`src/rtl/rock_scheduler_if.sv`:
```
// Rock scheduler bus: spawn control, slot status and retire pulses.
// Ports: master drives enable/clearAll/maxActive/inUse/rockHit; slave drives the rest.
interface rock_scheduler_if #(
    parameter int NSLOT = 8
);
    logic             enable;
    logic             clearAll;
    logic [3:0]       maxActive;
    logic [NSLOT-1:0] inUse;
    logic [NSLOT-1:0] rockHit;
    logic [NSLOT-1:0] start;
    logic [NSLOT-1:0] rockReset;
    logic [9:0]       initialX;
    logic [9:0]       initialY;
    logic [2:0]       dirX;
    logic [2:0]       dirY;
    logic [3:0]       activeCount;
    logic [7:0]       hitCount;
    logic             spawnFail;

    modport master (
        output enable, clearAll, maxActive, inUse, rockHit,
        input  start, rockReset, initialX, initialY,
        input  dirX, dirY, activeCount, hitCount, spawnFail
    );

    modport slave (
        input  enable, clearAll, maxActive, inUse, rockHit,
        output start, rockReset, initialX, initialY,
        output dirX, dirY, activeCount, hitCount, spawnFail
    );
endinterface

```
`src/rtl/rock_scheduler.sv`:
```
// Rock scheduler: periodic spawning into free slots, lifetime/hit retirement.
// Ports: clk60hz (frame clock), reset (async, active-high), sched (slave bus).
module rock_scheduler #(
    parameter int NSLOT        = 8,
    parameter int SPAWN_PERIOD = 90,
    parameter int LIFETIME     = 400
) (
    input  logic             clk60hz,
    input  logic             reset,
    rock_scheduler_if.slave  sched
);

    localparam int IW  = (NSLOT > 1) ? $clog2(NSLOT) : 1;
    localparam int IW1 = IW + 1;
    localparam int TW  = $clog2(SPAWN_PERIOD + 4) + 1;

    typedef enum logic [2:0] {
        IDLE,
        WAIT,
        SEARCH,
        ISSUE,
        CONFIRM
    } state_t;

    state_t           r_state;
    state_t           w_state_nx;
    logic [TW-1:0]    r_timer;
    logic [IW-1:0]    r_rr;
    logic [IW-1:0]    r_idx;
    logic [IW-1:0]    w_sel;
    logic [IW1-1:0]   w_sum;
    logic             w_found;
    logic [15:0]      r_lfsr;
    logic             w_fb;
    logic [9:0]       r_x;
    logic [9:0]       r_y;
    logic [2:0]       r_dx;
    logic [2:0]       r_dy;
    logic [9:0]       w_x;
    logic [9:0]       w_y;
    logic [2:0]       w_dx;
    logic [2:0]       w_dy;
    logic [1:0]       w_spd;
    logic [8:0]       r_life [NSLOT];
    logic [NSLOT-1:0] r_rst;
    logic [NSLOT-1:0] r_block;
    logic [NSLOT-1:0] w_live;
    logic [NSLOT-1:0] w_hit;
    logic [NSLOT-1:0] w_exp;
    logic [NSLOT-1:0] w_ret;
    logic [NSLOT-1:0] w_start;
    logic [7:0]       r_hits;
    logic [3:0]       w_nhit;
    logic [8:0]       w_hsum;
    logic [3:0]       w_active;
    logic             r_fail;
    logic             w_tclr;
    logic             w_latch;
    logic             w_ok;
    logic             w_bad;

    // Population count of busy slots.
    always_comb begin
        w_active = '0;
        for (int i = 0; i < NSLOT; i++) begin
            w_active = w_active + 4'(sched.inUse[i]);
        end
    end

    // First free slot, scanning upward from the round-robin pointer.
    always_comb begin
        w_found = 1'b0;
        w_sel   = '0;
        w_sum   = '0;
        for (int k = 0; k < NSLOT; k++) begin
            w_sum = {1'b0, r_rr} + IW1'(k);
            if (w_sum >= IW1'(NSLOT)) begin
                w_sum = w_sum - IW1'(NSLOT);
            end
            if (!w_found && !sched.inUse[w_sum[IW-1:0]]) begin
                w_found = 1'b1;
                w_sel   = w_sum[IW-1:0];
            end
        end
    end

    // Spawn geometry decoded from the current LFSR value.
    always_comb begin
        w_spd = (r_lfsr[3:2] == 2'b00) ? 2'b01 : r_lfsr[3:2];
        w_x   = 10'd64 + {1'b0, r_lfsr[15:7]};
        w_y   = '0;
        w_dx  = r_lfsr[6:4];
        w_dy  = {1'b0, w_spd};
        case (r_lfsr[1:0])
            2'd0: begin
                w_y  = '0;
            end
            2'd1: begin
                w_y  = 10'd479;
                w_dy = {1'b1, w_spd};
            end
            2'd2: begin
                w_x  = '0;
                w_y  = 10'd112 + {2'b00, r_lfsr[15:8]};
                w_dx = {1'b0, w_spd};
                w_dy = r_lfsr[6:4];
            end
            default: begin
                w_x  = 10'd639;
                w_y  = 10'd112 + {2'b00, r_lfsr[15:8]};
                w_dx = {1'b1, w_spd};
                w_dy = r_lfsr[6:4];
            end
        endcase
    end

    assign w_fb = r_lfsr[0] ^ r_lfsr[2] ^ r_lfsr[3] ^ r_lfsr[5];

    // Next-state logic; clearAll overrides every state.
    always_comb begin
        w_state_nx = r_state;
        w_tclr     = 1'b0;
        w_latch    = 1'b0;
        w_ok       = 1'b0;
        w_bad      = 1'b0;
        if (sched.clearAll) begin
            w_state_nx = sched.enable ? WAIT : IDLE;
            w_tclr     = 1'b1;
        end else begin
            unique case (r_state)
                IDLE: begin
                    w_tclr = 1'b1;
                    if (sched.enable) begin
                        w_state_nx = WAIT;
                    end
                end
                WAIT: begin
                    if (!sched.enable) begin
                        w_state_nx = IDLE;
                        w_tclr     = 1'b1;
                    end else if (r_timer >= TW'(SPAWN_PERIOD - 1)) begin
                        w_state_nx = SEARCH;
                        w_tclr     = 1'b1;
                    end
                end
                SEARCH: begin
                    if (!sched.enable) begin
                        w_state_nx = IDLE;
                    end else if (!w_found || w_active >= sched.maxActive) begin
                        w_state_nx = WAIT;
                    end else begin
                        w_state_nx = ISSUE;
                        w_latch    = 1'b1;
                    end
                end
                ISSUE: begin
                    w_state_nx = CONFIRM;
                end
                CONFIRM: begin
                    w_ok       = sched.inUse[r_idx];
                    w_bad      = !sched.inUse[r_idx];
                    w_state_nx = sched.enable ? WAIT : IDLE;
                end
                default: begin
                    w_state_nx = IDLE;
                end
            endcase
        end
    end

    always_ff @(posedge clk60hz or posedge reset) begin
        if (reset) begin
            r_state <= IDLE;
        end else begin
            r_state <= w_state_nx;
        end
    end

    // Timer keeps running through the spawn handshake so attempts stay
    // exactly SPAWN_PERIOD frames apart.
    always_ff @(posedge clk60hz or posedge reset) begin
        if (reset) begin
            r_timer <= '0;
            r_rr    <= '0;
            r_idx   <= '0;
            r_lfsr  <= 16'hACE1;
            r_x     <= '0;
            r_y     <= '0;
            r_dx    <= '0;
            r_dy    <= '0;
            r_fail  <= 1'b0;
        end else begin
            if (w_tclr) begin
                r_timer <= '0;
            end else if (r_timer != '1) begin
                r_timer <= r_timer + TW'(1);
            end
            if (w_latch) begin
                r_idx <= w_sel;
                r_x   <= w_x;
                r_y   <= w_y;
                r_dx  <= w_dx;
                r_dy  <= w_dy;
            end
            if (r_state == ISSUE) begin
                r_lfsr <= {w_fb, r_lfsr[15:1]};
            end
            if (w_ok) begin
                r_rr <= (r_idx == IW'(NSLOT - 1)) ? '0 : r_idx + IW'(1);
            end
            if (w_bad) begin
                r_fail <= 1'b1;
            end
        end
    end

    // Retirement; r_block suppresses repeats until the slot goes idle.
    always_comb begin
        w_live = sched.inUse & ~r_block;
        w_hit  = sched.rockHit & w_live;
        w_exp  = '0;
        w_nhit = '0;
        for (int i = 0; i < NSLOT; i++) begin
            w_exp[i] = w_live[i] & (r_life[i] == 9'(LIFETIME - 1));
            w_nhit   = w_nhit + 4'(w_hit[i]);
        end
        w_ret  = w_hit | w_exp;
        w_hsum = {1'b0, r_hits} + {5'd0, w_nhit};
    end

    always_ff @(posedge clk60hz or posedge reset) begin
        if (reset) begin
            r_rst   <= '0;
            r_block <= '0;
            r_hits  <= '0;
        end else if (sched.clearAll) begin
            r_rst   <= '1;
            r_block <= '1;
        end else begin
            r_rst   <= w_ret;
            r_block <= w_ret | (r_block & sched.inUse);
            r_hits  <= w_hsum[8] ? 8'hFF : w_hsum[7:0];
        end
    end

    always_ff @(posedge clk60hz or posedge reset) begin
        if (reset) begin
            for (int i = 0; i < NSLOT; i++) begin
                r_life[i] <= '0;
            end
        end else begin
            for (int i = 0; i < NSLOT; i++) begin
                if (!sched.inUse[i] || (w_ok && r_idx == IW'(i))) begin
                    r_life[i] <= '0;
                end else if (r_life[i] != 9'h1FF) begin
                    r_life[i] <= r_life[i] + 9'd1;
                end
            end
        end
    end

    // start is decoded from state so an async reset drops it at once.
    always_comb begin
        w_start = '0;
        if (r_state == ISSUE) begin
            w_start[r_idx] = 1'b1;
        end
        w_start = w_start & ~r_rst;
    end

    assign sched.start       = w_start;
    assign sched.rockReset   = r_rst;
    assign sched.initialX    = r_x;
    assign sched.initialY    = r_y;
    assign sched.dirX        = r_dx;
    assign sched.dirY        = r_dy;
    assign sched.activeCount = w_active;
    assign sched.hitCount    = r_hits;
    assign sched.spawnFail   = r_fail;

endmodule

```
`src/flat_wrapper.sv`:
```
// flat-port wrapper written by rule: the top's interface ports become plain ports
module rock_scheduler_flat 
#(
    parameter int NSLOT        = 8,
    parameter int SPAWN_PERIOD = 90,
    parameter int LIFETIME     = 400
)
  (clk60hz, reset, sched_enable, sched_clearAll, sched_maxActive, sched_inUse, sched_rockHit, sched_start, sched_rockReset, sched_initialX, sched_initialY, sched_dirX, sched_dirY, sched_activeCount, sched_hitCount, sched_spawnFail);
  rock_scheduler_if #(.NSLOT(NSLOT)) sched_i ();
  input  logic clk60hz;
  input  logic reset;
  input wire logic [$bits(sched_i.enable)-1:0] sched_enable;
  input wire logic [$bits(sched_i.clearAll)-1:0] sched_clearAll;
  input wire logic [$bits(sched_i.maxActive)-1:0] sched_maxActive;
  input wire logic [$bits(sched_i.inUse)-1:0] sched_inUse;
  input wire logic [$bits(sched_i.rockHit)-1:0] sched_rockHit;
  output wire logic [$bits(sched_i.start)-1:0] sched_start;
  output wire logic [$bits(sched_i.rockReset)-1:0] sched_rockReset;
  output wire logic [$bits(sched_i.initialX)-1:0] sched_initialX;
  output wire logic [$bits(sched_i.initialY)-1:0] sched_initialY;
  output wire logic [$bits(sched_i.dirX)-1:0] sched_dirX;
  output wire logic [$bits(sched_i.dirY)-1:0] sched_dirY;
  output wire logic [$bits(sched_i.activeCount)-1:0] sched_activeCount;
  output wire logic [$bits(sched_i.hitCount)-1:0] sched_hitCount;
  output wire logic [$bits(sched_i.spawnFail)-1:0] sched_spawnFail;
  assign sched_i.enable = sched_enable;
  assign sched_i.clearAll = sched_clearAll;
  assign sched_i.maxActive = sched_maxActive;
  assign sched_i.inUse = sched_inUse;
  assign sched_i.rockHit = sched_rockHit;
  assign sched_start = sched_i.start;
  assign sched_rockReset = sched_i.rockReset;
  assign sched_initialX = sched_i.initialX;
  assign sched_initialY = sched_i.initialY;
  assign sched_dirX = sched_i.dirX;
  assign sched_dirY = sched_i.dirY;
  assign sched_activeCount = sched_i.activeCount;
  assign sched_hitCount = sched_i.hitCount;
  assign sched_spawnFail = sched_i.spawnFail;
  rock_scheduler #(.NSLOT(NSLOT), .SPAWN_PERIOD(SPAWN_PERIOD), .LIFETIME(LIFETIME)) u_core (.clk60hz(clk60hz), .reset(reset), .sched(sched_i));
endmodule
```
`config.mk`:
```
export PLATFORM = asap7
export DESIGN_NAME = rock_scheduler_flat
export DESIGN_NICKNAME = d
export VERILOG_FILES = /design/src/rtl/rock_scheduler_if.sv /design/src/rtl/rock_scheduler.sv /design/src/flat_wrapper.sv
export SDC_FILE = /design/constraint.sdc
export NUM_CORES = 1
export LEC_CHECK = 0
export CAP_MARGIN = 20
export CORE_ASPECT_RATIO = 0.9
export CORE_MARGIN = 1
export CORE_UTILIZATION = 58
export CORNER = TC
export DETAILED_ROUTE_END_ITERATION = 10
export DONT_BUFFER_PORTS = 1
export MAX_ROUTING_LAYER = M5
export PLACE_DENSITY = 0.75
export REMOVE_ABC_BUFFERS = 1
export SLEW_MARGIN = 20
export SYNTH_ARGS = -nofsm -noshare
export SYNTH_HDL_FRONTEND = slang
export SYNTH_SLANG_ARGS = --single-unit
```
`constraint.sdc`:
```
# times in ps, capacitances in fF
create_clock -name clk60hz -period 562 [get_ports clk60hz]
set_input_delay 28.1 -clock clk60hz [delete_from_list [all_inputs] [get_ports clk60hz]]
set_output_delay 28.1 -clock clk60hz [all_outputs]
set_load 2 [all_outputs]
```
After elaboration in Yosys (flattened, before gate mapping):

Index checks and enable logic that the tools add are counted.

* register bits: 156
* bits of input ports: 24
* word-level logic and storage cells: 289

* add/subtract/negate cells: 42
* magnitude comparators: 20
* equality and inequality tests: 32
* mux-type cells: 92
* bitwise gates (word level): 19
* reductions and logical operators: 63

Operators by type and width (number)
* 2-to-1 mux 9 bit: 16
* adder 9 x 1 -> 9 bit, second input constant: 8
* == test 9 bit, second input constant: 8
* inequality test 9 bit, second input constant: 8
* 2-to-1 mux 3 bit: 22
* adder 4 x 1 -> 4 bit: 12
* 2-to-1 mux 8 bit: 6
* case mux 10 bit (2 select lines): 2
* less-than comparator 3 x 4 -> 1 bit, second input constant: 9
* AND 8 bit: 4
* 2-to-1 mux 1 bit: 30
* >= comparator 4 bit, second input constant: 7
* binary-select mux 1 bit (select 3 bit): 9
* subtractor 3 x 1 -> 3 bit, second input constant: 8
* zero test 1 bit: 23
* nonzero test 2 bit: 9
* adder 3 x 3 -> 4 bit, second input constant: 4
* logical AND 1 bit: 16
* NOT 8 bit: 2
* OR 8 bit: 2
* == test 3 bit, second input constant: 5
* case mux 3 bit (5 select lines): 1
* == test 3 x 2 -> 1 bit, second input constant: 4
* case mux 3 bit (2 select lines): 2
* other kinds (28): 51

Longest topological paths before layout:

Gate-level depths: netlist (run 1).

* depth after elaboration: 32
* mapped depth: 17
* depth with buffers taken out: 15

Least setup slack after synthesis (run 1):

Ideal clock, no wire load.

* kind: flip-flop to flip-flop
* start: register u_core.r_block[0]
* end: register u_core.r_hits[5] (netlist: u_core.sched.hitCount[5])
* setup time: 18.7 ps
* arrival time: 555.5 ps
* data required time: 543.3 ps
* setup slack: -12.2 ps
* stages on the path, launching flop included: 16
* buffers on the path: 0
* period minus slack after synthesis: 574.2 ps
* cells stage by stage: DFFASRHQNx1 -> AND3x1 -> XOR2x2 -> FAx1 -> INVx1 -> FAx1 -> INVx1 -> FAx1 -> XNOR2x2 -> FAx1 -> FAx1 -> FAx1 -> INVx1 -> OR3x1 -> NOR2x1 -> OR2x2

* cells in the longest elaborated chain, start to end: 12

RTL lines
* start, declared: line rock_scheduler.sv:46 `logic [NSLOT-1:0] r_block;`
* start signal, assigned: line rock_scheduler.sv:241 `r_block <= w_ret | (r_block & sched.inUse);`
* NOT 8 bit: line rock_scheduler.sv:219 `w_live = sched.inUse & ~r_block;`
* AND 8 bit: line rock_scheduler.sv:219
* AND 8 bit: line rock_scheduler.sv:220 `w_hit = sched.rockHit & w_live;`
* adder 1 x 1 -> 2 bit: line rock_scheduler.sv:225 `w_nhit = w_nhit + 4'(w_hit[i]);`
* adder 4 x 1 -> 4 bit (6 in series): line rock_scheduler.sv:225
* adder 8 x 4 -> 9 bit: line rock_scheduler.sv:228 `w_hsum = {1'b0, r_hits} + {5'd0, w_nhit};`
* 2-to-1 mux 8 bit: line rock_scheduler.sv:242 `r_hits <= w_hsum[8] ? 8'hFF : w_hsum[7:0];`
* end signal, assigned: line rock_scheduler.sv:242
* end, declared: line rock_scheduler.sv:52 `logic [7:0] r_hits;`

Every way passes these cells.
A chain may end at the register's enable or synchronous reset.

Worst setup path in the final report (run 1):

* start: register u_core.r_block[1]
* end: register u_core.r_hits[6] (netlist: u_core.sched.hitCount[6])

The elaborated chain is that of the path after synthesis.

==> results.json, run 1 <==
{
  "status": "finished with violations",
  "violations": "setup timing",
  "io_buffer_count": 0,
  "p_sw_uw": 378,
  "fin_setup_tns_ps": -129,
  "final-instance-count-excl-fill": 1254,
  "crit_type": "reg -> reg",
  "synth_area_um2": 127,
  "wl_m3_um": 1240,
  "ios": 79,
  "vias": 8977,
  "power_frac_seq": 0.353,
  "seq_area_frac_synth": 0.462,
  "dieHeight_um": 16.0,
  "setup_ws_ps": -23.2,
  "clkSlewWorstSetupHoldPaths_ps": 17,
  "relSlewSlack": 0.425,
  "synth_top_area_share": 0.462,
  "drive_gt1_frac": 0.305,
  "place_area_um2": 136,
  "rows": 51,
  "clock_skew_ps": 5.37,
  "cap_violations": 0,
  "synth_area_leaders": "DFFASRHQNx1 (46%), NAND2x1 (5.2%), OA21x2 (4.6%), INVx1 (4.4%), OA211x2 (4.1%)",
  "synth_top_cell_by_area": "DFFASRHQNx1",
  "tightest_slew_ps": 184,
  "swShare": 0.374,
  "post_drt_via_cell_ratio": 7.16,
  "cp-start-kind": "flop",
  "hpwl_um": 1710,
  "start_util": 0.594,
  "hp-class": "in -> reg",
  "p_leak_uw": 0.105,
  "p_clk_frac": 0.296,
  "yosys_warnings": 1,
  "synth_cells": 898,
  "n_antenna_cell": 0,
  "cts_tree": "built",
  "dieWidth_um": 17.6,
  "cp_max_fo": 4,
  "ys_ff_latch": 155,
  "grt_pass1_wl_um": 3950,
  "grt_start_max_net_pins": 79,
  "hold_viol": 0,
  "cts_made_buffers": 17,
  "fin_crit_ps": 585,
  "wl_m2_um": 906,
  "core_um2": 214,
  "area_growth_syn_to_layout_pct": 16.4,
  "htreeDepth": 4,
  "die-area_um2": 282,
  "cellPowerDensity_mw_per_mm2": 6840,
  "clk_latency_ps": 84,
  "cp_data_arrival_time_ps": 650,
  "grt-ovfl-total": 0,
  "place_congestion": 0.595,
  "fin_nets": 1174,
  "cts-root-buf": "BUFx4",
  "multi_input_area_um2": 60.3,
  "fmax_mhz": 1710,
  "setup_viol": 7,
  "cp-end-kind": "flop",
  "required_ps": 627,
  "intPower_uw": 633,
  "synth.distinct_cells": 38,
  "finalWirelength_um": 2480,
  "hold_ws_ps": 3.54,
  "drtIter0Drc": 241,
  "rsz0062_at_grt": "true",
  "layout.area.seq_um2": 58.8,
  "comb_power_share": 0.351,
  "placed_cells": 1145,
  "synth.avg_cell_area_um2": 0.142,
  "num-fill-cells": 1154,
  "ir_worst_vdd_v": 0.00412,
  "maxSlewViolCount": 0,
  "ant_nets": 0,
  "wire_per_inst_um": 1.98,
  "drt_pre_antenna_iters": 4,
  "track_usage": 0.140,
  "design_area_um2": 148,
  "grt_pass1_vias": 8014,
  "clockBufferDepth": 2,
  "route.m4.wl_um": 257,
  "post-route-period-util": 1.04,
  "drc": 0,
  "clkSinkCount": 155
}
[stage by stage]
step	setup slack, ps	utilization	total power, uW
after floorplan	-67.6	-	651
after global placement	-4.68	0.637	697
after detailed placement	-13.1	0.637	699
after CTS	-18.0	0.690	1010
after global routing	-49.1	0.691	1040
final	-23.2	0.691	1010
[power groups by stage]
stage               logic, uW  registers [uW]  clock network [uW]
floorplan                 285             367                   0
global placement          335             362                   0
detailed placement        337             362                   0
CTS                       354             357                 302
global route              372             361                 312
finish                    355             357                 300
[repair_timing]
item                                    CTS  global route
endpoints found under the setup margin    7             8
cloned                                    0             0
endpoints found under the hold margin   197             3
hold buffers                             71             3
pin swaps                                 2             2
setup buffers                             2             1
[final cells by class]
cell class | instances | area share
clock buffer | 20 | 0.0267
sequential | 155 | 0.397
tap | 102 | 0.0201
multi-input combinational | 584 | 0.407
inverter | 128 | 0.0382
timing repair buffer | 97 | 0.0519
tie | 156 | 0.0461
clock inverter | 12 | 0.0127
[cells in the final DEF, fill, tap and decap left out, types with 16 or more instances in the layout]
master,n
NOR2x1,23
OA211x2,45
AND4x1,23
BUFx10,18
OAI21x1,25
AND3x1,49
TIEHIx1,155
NAND2x1,76
INVx1,126
OA21x2,57
DFFASRHQNx1,155
BUFx2,73
OR3x1,55
AO21x1,56
XOR2x2,22
OR2x2,27
BUFx3,20
XNOR2x2,16
AND2x2,46
[worst max-delay path, stage by stage, from the launching register on]
cell and delay, ps:
DFFASRHQNx1 61, AND3x1 33, XOR2x2 32, FAx1 51
INVx1 18, FAx1 39, INVx1 20, FAx1 61
OR2x2 36, FAx1 28, FAx1 37, FAx1 37
INVx1 14, OR3x1 41, BUFx3 24, NOR2x1 10
OA21x2 22
[state kept, by name, indices dropped and copies added, names as in the netlist, 3 cells and up]
register                count
u_core.r_block              8
u_core.sched.dirY           3
u_core.r_life              72
u_core.r_state              3
u_core.sched.dirX           3
u_core.r_lfsr              16
u_core.sched.initialX      10
u_core.r_timer              8
u_core.sched.hitCount       8
u_core.r_idx                3
u_core.sched.rockReset      8
u_core.sched.initialY       9
u_core.r_rr                 3
[per-layer routing]
layer,global-route usage,part of all wire
M7,-,0
M6,-,0
M5,0.0237,0.029
M4,0.0302,0.10
M3,0.215,0.50
M2,0.261,0.37
[final timing paths]
| path | startpoint | end | slack [ps] | cells after the start |
|---|---|---|---|---|
| setup / recovery | u_core.r_block[1]$_DFF_PP0_ | u_core.sched.hitCount[6]$_DFFE_PP0N_ | -23 | 16 |
| min in group asynchronous | reset | u_core.sched.dirY[0]$_DFFE_PP0P_ | 4 | 5 |
| hold / removal | sched_inUse[4] | u_core.sched.spawnFail$_DFFE_PP0P_ | 4 | 4 |
| max in group asynchronous | reset | u_core.r_life[35]$_DFFE_PP0P_ | 480 | 5 |
| hold reg to reg | u_core.sched.spawnFail$_DFFE_PP0P_ | u_core.sched.spawnFail$_DFFE_PP0P_ | 56 | 1 |
| setup reg to reg | u_core.r_block[1]$_DFF_PP0_ | u_core.sched.hitCount[6]$_DFFE_PP0N_ | -23 | 16 |
[synthesized netlist by cell type]
library cell and instances:
BUFx4f 1, NAND3x1 1, AO21x1 56, AO32x1 1, NOR2x1 23, OAI21x1 25
BUFx2 26, XOR2x2 22, AOI21x1 13, INVx2 1, AND4x1 23, BUFx12f 1
NAND2x1 76, AND3x1 49, INVx1 127, AND2x2 46, OA31x2 1, AO22x1 1
AOI211x1 1, OA21x2 57, MAJx2 3, OR4x1 15, OR5x1 2, BUFx3 1
FAx1 11, OR3x1 55, DFFASRHQNx1 155, XNOR2x2 16, TIEHIx1 1, AO33x2 1
AOI22x1 1, OA211x2 45, OA221x2 1, AND5x1 6, OR2x2 27, TIELOx1 1
AO221x1 5, NAND2x2 1
[cell families (layout without fill, tap and decap cells)]
group,Yosys count,after routing,synth area share
XOR/XNOR,38,38,0.0479
other,2,156,0.000688
buffers and inverters,157,257,0.0627
flip-flops,155,155,0.462
adder cells (fa/ha/maj),14,14,0.0208
AND/OR/NAND/NOR,324,324,0.230
AO/OA/AOI/OAI,208,208,0.175
(Power assumes the default switching activity.)
==> run 2, diff against run 1 <==
--- a/config.mk
+++ b/config.mk
@@ -8,12 +8,13 @@
 export CAP_MARGIN = 20
 export CORE_ASPECT_RATIO = 0.9
 export CORE_MARGIN = 1
-export CORE_UTILIZATION = 58
+export CORE_UTILIZATION = 65
 export CORNER = TC
 export DETAILED_ROUTE_END_ITERATION = 10
 export DONT_BUFFER_PORTS = 1
 export MAX_ROUTING_LAYER = M5
-export PLACE_DENSITY = 0.75
+export PLACE_DENSITY = 0.8
+export RECOVER_POWER = 25
 export REMOVE_ABC_BUFFERS = 1
 export SLEW_MARGIN = 20
 export SYNTH_ARGS = -nofsm -noshare
==> constraint.sdc (replaced) <==
# times in ps, capacitances in fF
create_clock -name clk60hz -period 717 [get_ports clk60hz]
set_input_delay 35.85 -clock clk60hz [delete_from_list [all_inputs] [get_ports clk60hz]]
set_output_delay 35.85 -clock clk60hz [all_outputs]
set_load 2 [all_outputs]
==> results.json, run 2 (synthesis results as in run 1) <==
{
  "post_drt_via_cell_ratio": 7.35,
  "hp-class": "in -> reg",
  "vias": 8785,
  "cpMostUsedCell": "FAx1",
  "setup_viol": 0,
  "grt_pass1_wl_um": 3790,
  "tightest_slew_ps": 265,
  "area_growth_syn_to_layout_pct": 12.8,
  "clk_latency_ps": 89,
  "r2r_slack_ps": 103,
  "rows": 48,
  "cp_top_family": "adder cells",
  "io_buffer_count": 0,
  "largest_reg_flops": 72,
  "drtIter0Drc": 186,
  "place_congestion": 0.636,
  "start_util": 0.668,
  "r2r-end": "u_core.sched.hitCount[5]$_DFFE_PP0N_",
  "min_to": "u_core.r_idx[2]$_DFFE_PP0P_",
  "cts_tree": "built",
  "htreeDepth": 4,
  "status": "complete, no violations",
  "regMostFlops": "u_core.r_life",
  "core_um2": 190,
  "clockBufferDepth": 2,
  "fin_setup_tns_ps": 0,
  "cts_made_buffers": 17,
  "cap_violations": 0,
  "cts-root-buf": "BUFx4",
  "dieWidth_um": 16.7,
  "wl_m2_um": 839,
  "route.m4.wl_um": 296,
  "max_stage_delay_ps": 75,
  "maxSlewViolCount": 0,
  "worstHoldPathCells": 2,
  "routed.top_layer": "M5",
  "die-area_um2": 256,
  "fmax_mhz": 1630,
  "grt_pass1_vias": 7564,
  "required_ps": 782,
  "post_cts.repair.setup_buffers": 0,
  "cp_max_fo": 5,
  "crit_type": "reg -> reg",
  "p_leak_uw": 0.100,
  "rsz0062_at_grt": "false",
  "drt_pre_antenna_iters": 4,
  "rr_worst_depth": 15,
  "finalWirelength_um": 2390,
  "track_usage": 0.151,
  "drive_gt1_frac": 0.271,
  "rr_startpoint": "u_core.r_block[0]$_DFF_PP0_",
  "cellPowerDensity_mw_per_mm2": 5450,
  "cp.buffers_inverters": 3,
  "ctsResizeCount": 0,
  "path_cells": "AND3x1 -> XOR2x2 -> FAx1 -> INVx1 -> FAx1 -> INVx1 -> FAx1 -> OR2x2 -> FAx1 -> FAx1 -> FAx1 -> INVx1 -> OR3x1 -> NOR2x1 -> OR2x2",
  "hold_viol": 0,
  "cp_data_arrival_time_ps": 680,
  "num-fill-cells": 998,
  "ant_nets": 0,
  "wl_m3_um": 1160,
  "fin_crit_ps": 614,
  "worstHoldStart": "sched_maxActive[3]",
  "grt_start_max_net_pins": 102,
  "cp-end-kind": "flop",
  "ios": 79,
  "post-route-period-util": 0.857,
  "clock_skew_ps": 9.93,
  "clkSinkCount": 155,
  "totalPowerFinal_uw": 782,
  "n_antenna_cell": 0,
  "relSlewSlack": 0.170,
  "hpwl_um": 1670,
  "clkSlewWorstSetupHoldPaths_ps": 15,
  "critical_path.slowest_cell": "FAx1",
  "ir_worst_vdd_v": 0.00272,
  "fin_nets": 1123,
  "layout_common_cells": "DFFASRHQNx1 (155), TIEHIx1 (155), INVx1 (127), NAND2x1 (76), OA21x2 (57)",
  "wire_per_inst_um": 2.00,
  "drc": 0,
  "grt-ovfl-total": 0,
  "dieHeight_um": 15.3,
  "cp-start-kind": "flop",
  "hold_buffers": 37
}
run 2: per-stage QoR:
step | hold slack [ps] | util | std cells | instance area, um2 | worst slack (ps)
floorplan | 43.0 | - | 1023 | 131 | 79.7
global placement | 44.7 | 0.706 | 1120 | 134 | 121
detailed placement | 44.9 | 0.706 | 1120 | 134 | 106
CTS | 0.183 | 0.748 | 1188 | 142 | 100
global route | 1.18 | 0.753 | 1196 | 143 | 74.6
finish | 2.43 | 0.753 | 1196 | 143 | 103
run 2: power by group:
group          leakage (uW)  switching [uW]  internal, uW
logic                0.0679             133           124
clock network       0.00755             100           136
registers            0.0246            50.4           238
run 2: per-layer routing:
metal,vias up,GRT usage
M4,81,0.0308
M1,3229,-
M5,0,0.0328
M3,618,0.227
M6,0,-
M2,4857,0.280
M7,-,-
run 2: worst max-delay path by stage:
| stage | startpoint | to | slack [ps] | cells after the start |
|---|---|---|---|---|
| floorplan | reset | u_core.r_lfsr[0]$_DFFE_PP1P_ | 80 | 1 |
| global placement | u_core.r_block[0]$_DFF_PP0_ | u_core.sched.hitCount[5]$_DFFE_PP0N_ | 121 | 15 |
| detailed placement | u_core.r_block[0]$_DFF_PP0_ | u_core.sched.hitCount[5]$_DFFE_PP0N_ | 106 | 15 |
| CTS | u_core.r_block[0]$_DFF_PP0_ | u_core.sched.hitCount[5]$_DFFE_PP0N_ | 100 | 15 |
| global route | u_core.r_block[1]$_DFF_PP0_ | u_core.sched.hitCount[5]$_DFFE_PP0N_ | 75 | 15 |
| finish | u_core.r_block[0]$_DFF_PP0_ | u_core.sched.hitCount[5]$_DFFE_PP0N_ | 103 | 15 |
run 2: final cells by class:
class | instances | area [um2] | share of cell area
Multi-Input combinational cell | 584 | 60.3 | 0.420
Tap cell | 96 | 2.80 | 0.0195
Timing Repair Buffer | 46 | 3.86 | 0.0269
Sequential cell | 155 | 58.8 | 0.410
Inverter | 128 | 5.61 | 0.0391
Tie cell | 156 | 6.82 | 0.0476
Clock inverter | 7 | 0.627 | 0.00437
Clock buffer | 24 | 4.61 | 0.0321
==> run 3, diff against run 2 <==
--- a/config.mk
+++ b/config.mk
@@ -6,17 +6,19 @@
 export NUM_CORES = 1
 export LEC_CHECK = 0
 export CAP_MARGIN = 20
+export CELL_PAD_IN_SITES_DETAIL_PLACEMENT = 2
+export CELL_PAD_IN_SITES_GLOBAL_PLACEMENT = 2
 export CORE_ASPECT_RATIO = 0.9
 export CORE_MARGIN = 1
-export CORE_UTILIZATION = 65
+export CORE_UTILIZATION = 47
 export CORNER = TC
 export DETAILED_ROUTE_END_ITERATION = 10
 export DONT_BUFFER_PORTS = 1
 export MAX_ROUTING_LAYER = M5
-export PLACE_DENSITY = 0.8
+export PLACE_DENSITY = 0.83
 export RECOVER_POWER = 25
 export REMOVE_ABC_BUFFERS = 1
-export SLEW_MARGIN = 20
+export SLEW_MARGIN = 10
 export SYNTH_ARGS = -nofsm -noshare
 export SYNTH_HDL_FRONTEND = slang
 export SYNTH_SLANG_ARGS = --single-unit
==> results.json, run 3 (synthesis results as in run 1) <==
{
  "p_sw_uw": 296,
  "clockBufferDepth": 2,
  "dieWidth_um": 19.3,
  "totalPowerFinal_uw": 784,
  "largest_reg_flops": 72,
  "grt_start_max_net_pins": 71,
  "clk_latency_ps": 86,
  "cp_data_arrival_time_ps": 696,
  "n_antenna_cell": 0,
  "post-route-period-util": 0.880,
  "design_area_um2": 143,
  "layout_common_cells": "DFFASRHQNx1 (155), TIEHIx1 (155), INVx1 (127), NAND2x1 (76), OA21x2 (57)",
  "ctsResizeCount": 0,
  "critical_path.slowest_cell": "FAx1",
  "hp-class": "in -> reg",
  "cp_max_fo": 5,
  "finalWirelength_um": 2930,
  "fmax_mhz": 1590,
  "htreeDepth": 4,
  "rows": 57,
  "core_um2": 266,
  "cp-start-kind": "flop",
  "io_buffer_count": 0,
  "fin_nets": 1121,
  "cts-root-buf": "BUFx4",
  "dieHeight_um": 17.6,
  "fin_crit_ps": 631,
  "relSlewSlack": -0.990,
  "clkSinkCount": 155,
  "rsz0062_at_grt": "false",
  "max_stage_delay_ps": 73,
  "p_clk_frac": 0.300,
  "cts_made_buffers": 17,
  "post_drt_via_cell_ratio": 7.31,
  "grt_pass1_vias": 8522,
  "regMostFlops": "u_core.r_life",
  "setup_viol": 0,
  "place_area_um2": 135,
  "drive_gt1_frac": 0.270,
  "p_leak_uw": 0.0988,
  "ant_nets": 0,
  "clock_skew_ps": 6.33,
  "place_congestion": 0.620,
  "status": "finished with violations",
  "ir_worst_vdd_v": 0.00194,
  "start_util": 0.478,
  "wire_per_inst_um": 2.42,
  "drtIter0Drc": 177,
  "clkSlewWorstSetupHoldPaths_ps": 16,
  "hpwl_um": 2030,
  "die-area_um2": 340,
  "vias": 8861,
  "fin_setup_tns_ps": 0,
  "path_cells": "AND3x1 -> XOR2x2 -> FAx1 -> INVx1 -> FAx1 -> INVx1 -> FAx1 -> OR2x2 -> FAx1 -> FAx1 -> FAx1 -> INVx1 -> OR3x1 -> NOR2x1 -> OR2x2",
  "post_cts.repair.setup_buffers": 0,
  "tightest_slew_ps": 637,
  "cpMostUsedCell": "FAx1",
  "comb_power_share": 0.327,
  "cap_violations": 1,
  "cellPowerDensity_mw_per_mm2": 5480,
  "violations": "capacitance limit, slew limit",
  "cp-end-kind": "flop",
  "grt-ovfl-total": 0,
  "maxSlewViolCount": 108,
  "drt_pre_antenna_iters": 4,
  "swShare": 0.377,
  "cts_tree": "built",
  "drc": 0,
  "power_frac_seq": 0.373,
  "crit_type": "reg -> reg",
  "hold_viol": 0,
  "track_usage": 0.140,
  "intPower_uw": 488,
  "ios": 79,
  "required_ps": 782,
  "grt_pass1_wl_um": 4590,
  "area_growth_syn_to_layout_pct": 12.7
}
[run 3: timing repair]
item | CTS | global route
hold buffers | 41 | 1
setup endpoints to repair | 0 | 0
hold endpoints to repair | 176 | 1
[run 3: path summary, 6_finish.rpt]
kind / startpoint / to / slack (ps) / cells after the start
setup / recovery: u_core.r_block[0]$_DFF_PP0_ / u_core.sched.hitCount[5]$_DFFE_PP0N_ / 86 / 15
hold / removal: sched_inUse[0] / u_core.sched.spawnFail$_DFFE_PP0P_ / 5 / 5
setup reg to reg: u_core.r_block[0]$_DFF_PP0_ / u_core.sched.hitCount[5]$_DFFE_PP0N_ / 86 / 15
hold reg to reg: u_core.sched.initialY[6]$_DFFE_PP0P_ / u_core.sched.initialY[6]$_DFFE_PP0P_ / 57 / 1
max in group asynchronous: reset / u_core.r_life[69]$_DFFE_PP0P_ / 272 / 4
min in group asynchronous: reset / u_core.r_state[1]$_DFFE_PP0P_ / 135 / 3
[run 3: cell type report]
type                            count  area, um2
Fill cell                        1810        123
Multi-Input combinational cell    584       60.3
Sequential cell                   155       58.8
Tie cell                          156       6.82
Inverter                          128       5.61
Clock buffer                       22       4.20
Tap cell                          114       3.32
Timing Repair Buffer               44       3.22
Clock inverter                     10      0.991
[run 3: worst max-delay path: cells and delay by family, from the launching register on]
| kind | cells | cell delay [ps] |
|---|---|---|
| flops | 1 | 64 |
| xor+xnor | 1 | 34 |
| simple gates | 5 | 181 |
| fa+ha+maj | 6 | 271 |
| buf+inv | 3 | 59 |
[run 3: stage by stage]
| step | hold slack (ps) | util | setup slack (ps) | instances |
|---|---|---|---|---|
| 2_1_floorplan | 43.0 | - | 79.7 | 1023 |
| 3_3_place_gp | 44.0 | 0.508 | 114 | 1139 |
| 3_5_place_dp | 44.7 | 0.508 | 96.5 | 1139 |
| 4_1_cts | 1.93 | 0.538 | 84.6 | 1212 |
| 5_1_grt | 2.78 | 0.539 | 52.2 | 1213 |
| 6_report | 5.43 | 0.539 | 86.1 | 1213 |
[run 3: metal layers]
layer  wire (um)  GRT usage  share of wire
M2          1170      0.253           0.40
M3          1480      0.223           0.50
M4           213     0.0287          0.073
M5            69     0.0201          0.024
M6             0          -              0
M7             0          -              0
[run 3: power groups by stage]
stage	clock, uW	sequential (uW)	combinational, uW
floorplan	0	287	223
global placement	0	296	249
detailed placement	0	297	251
CTS	237	292	258
global route	244	296	271
finish	235	293	257
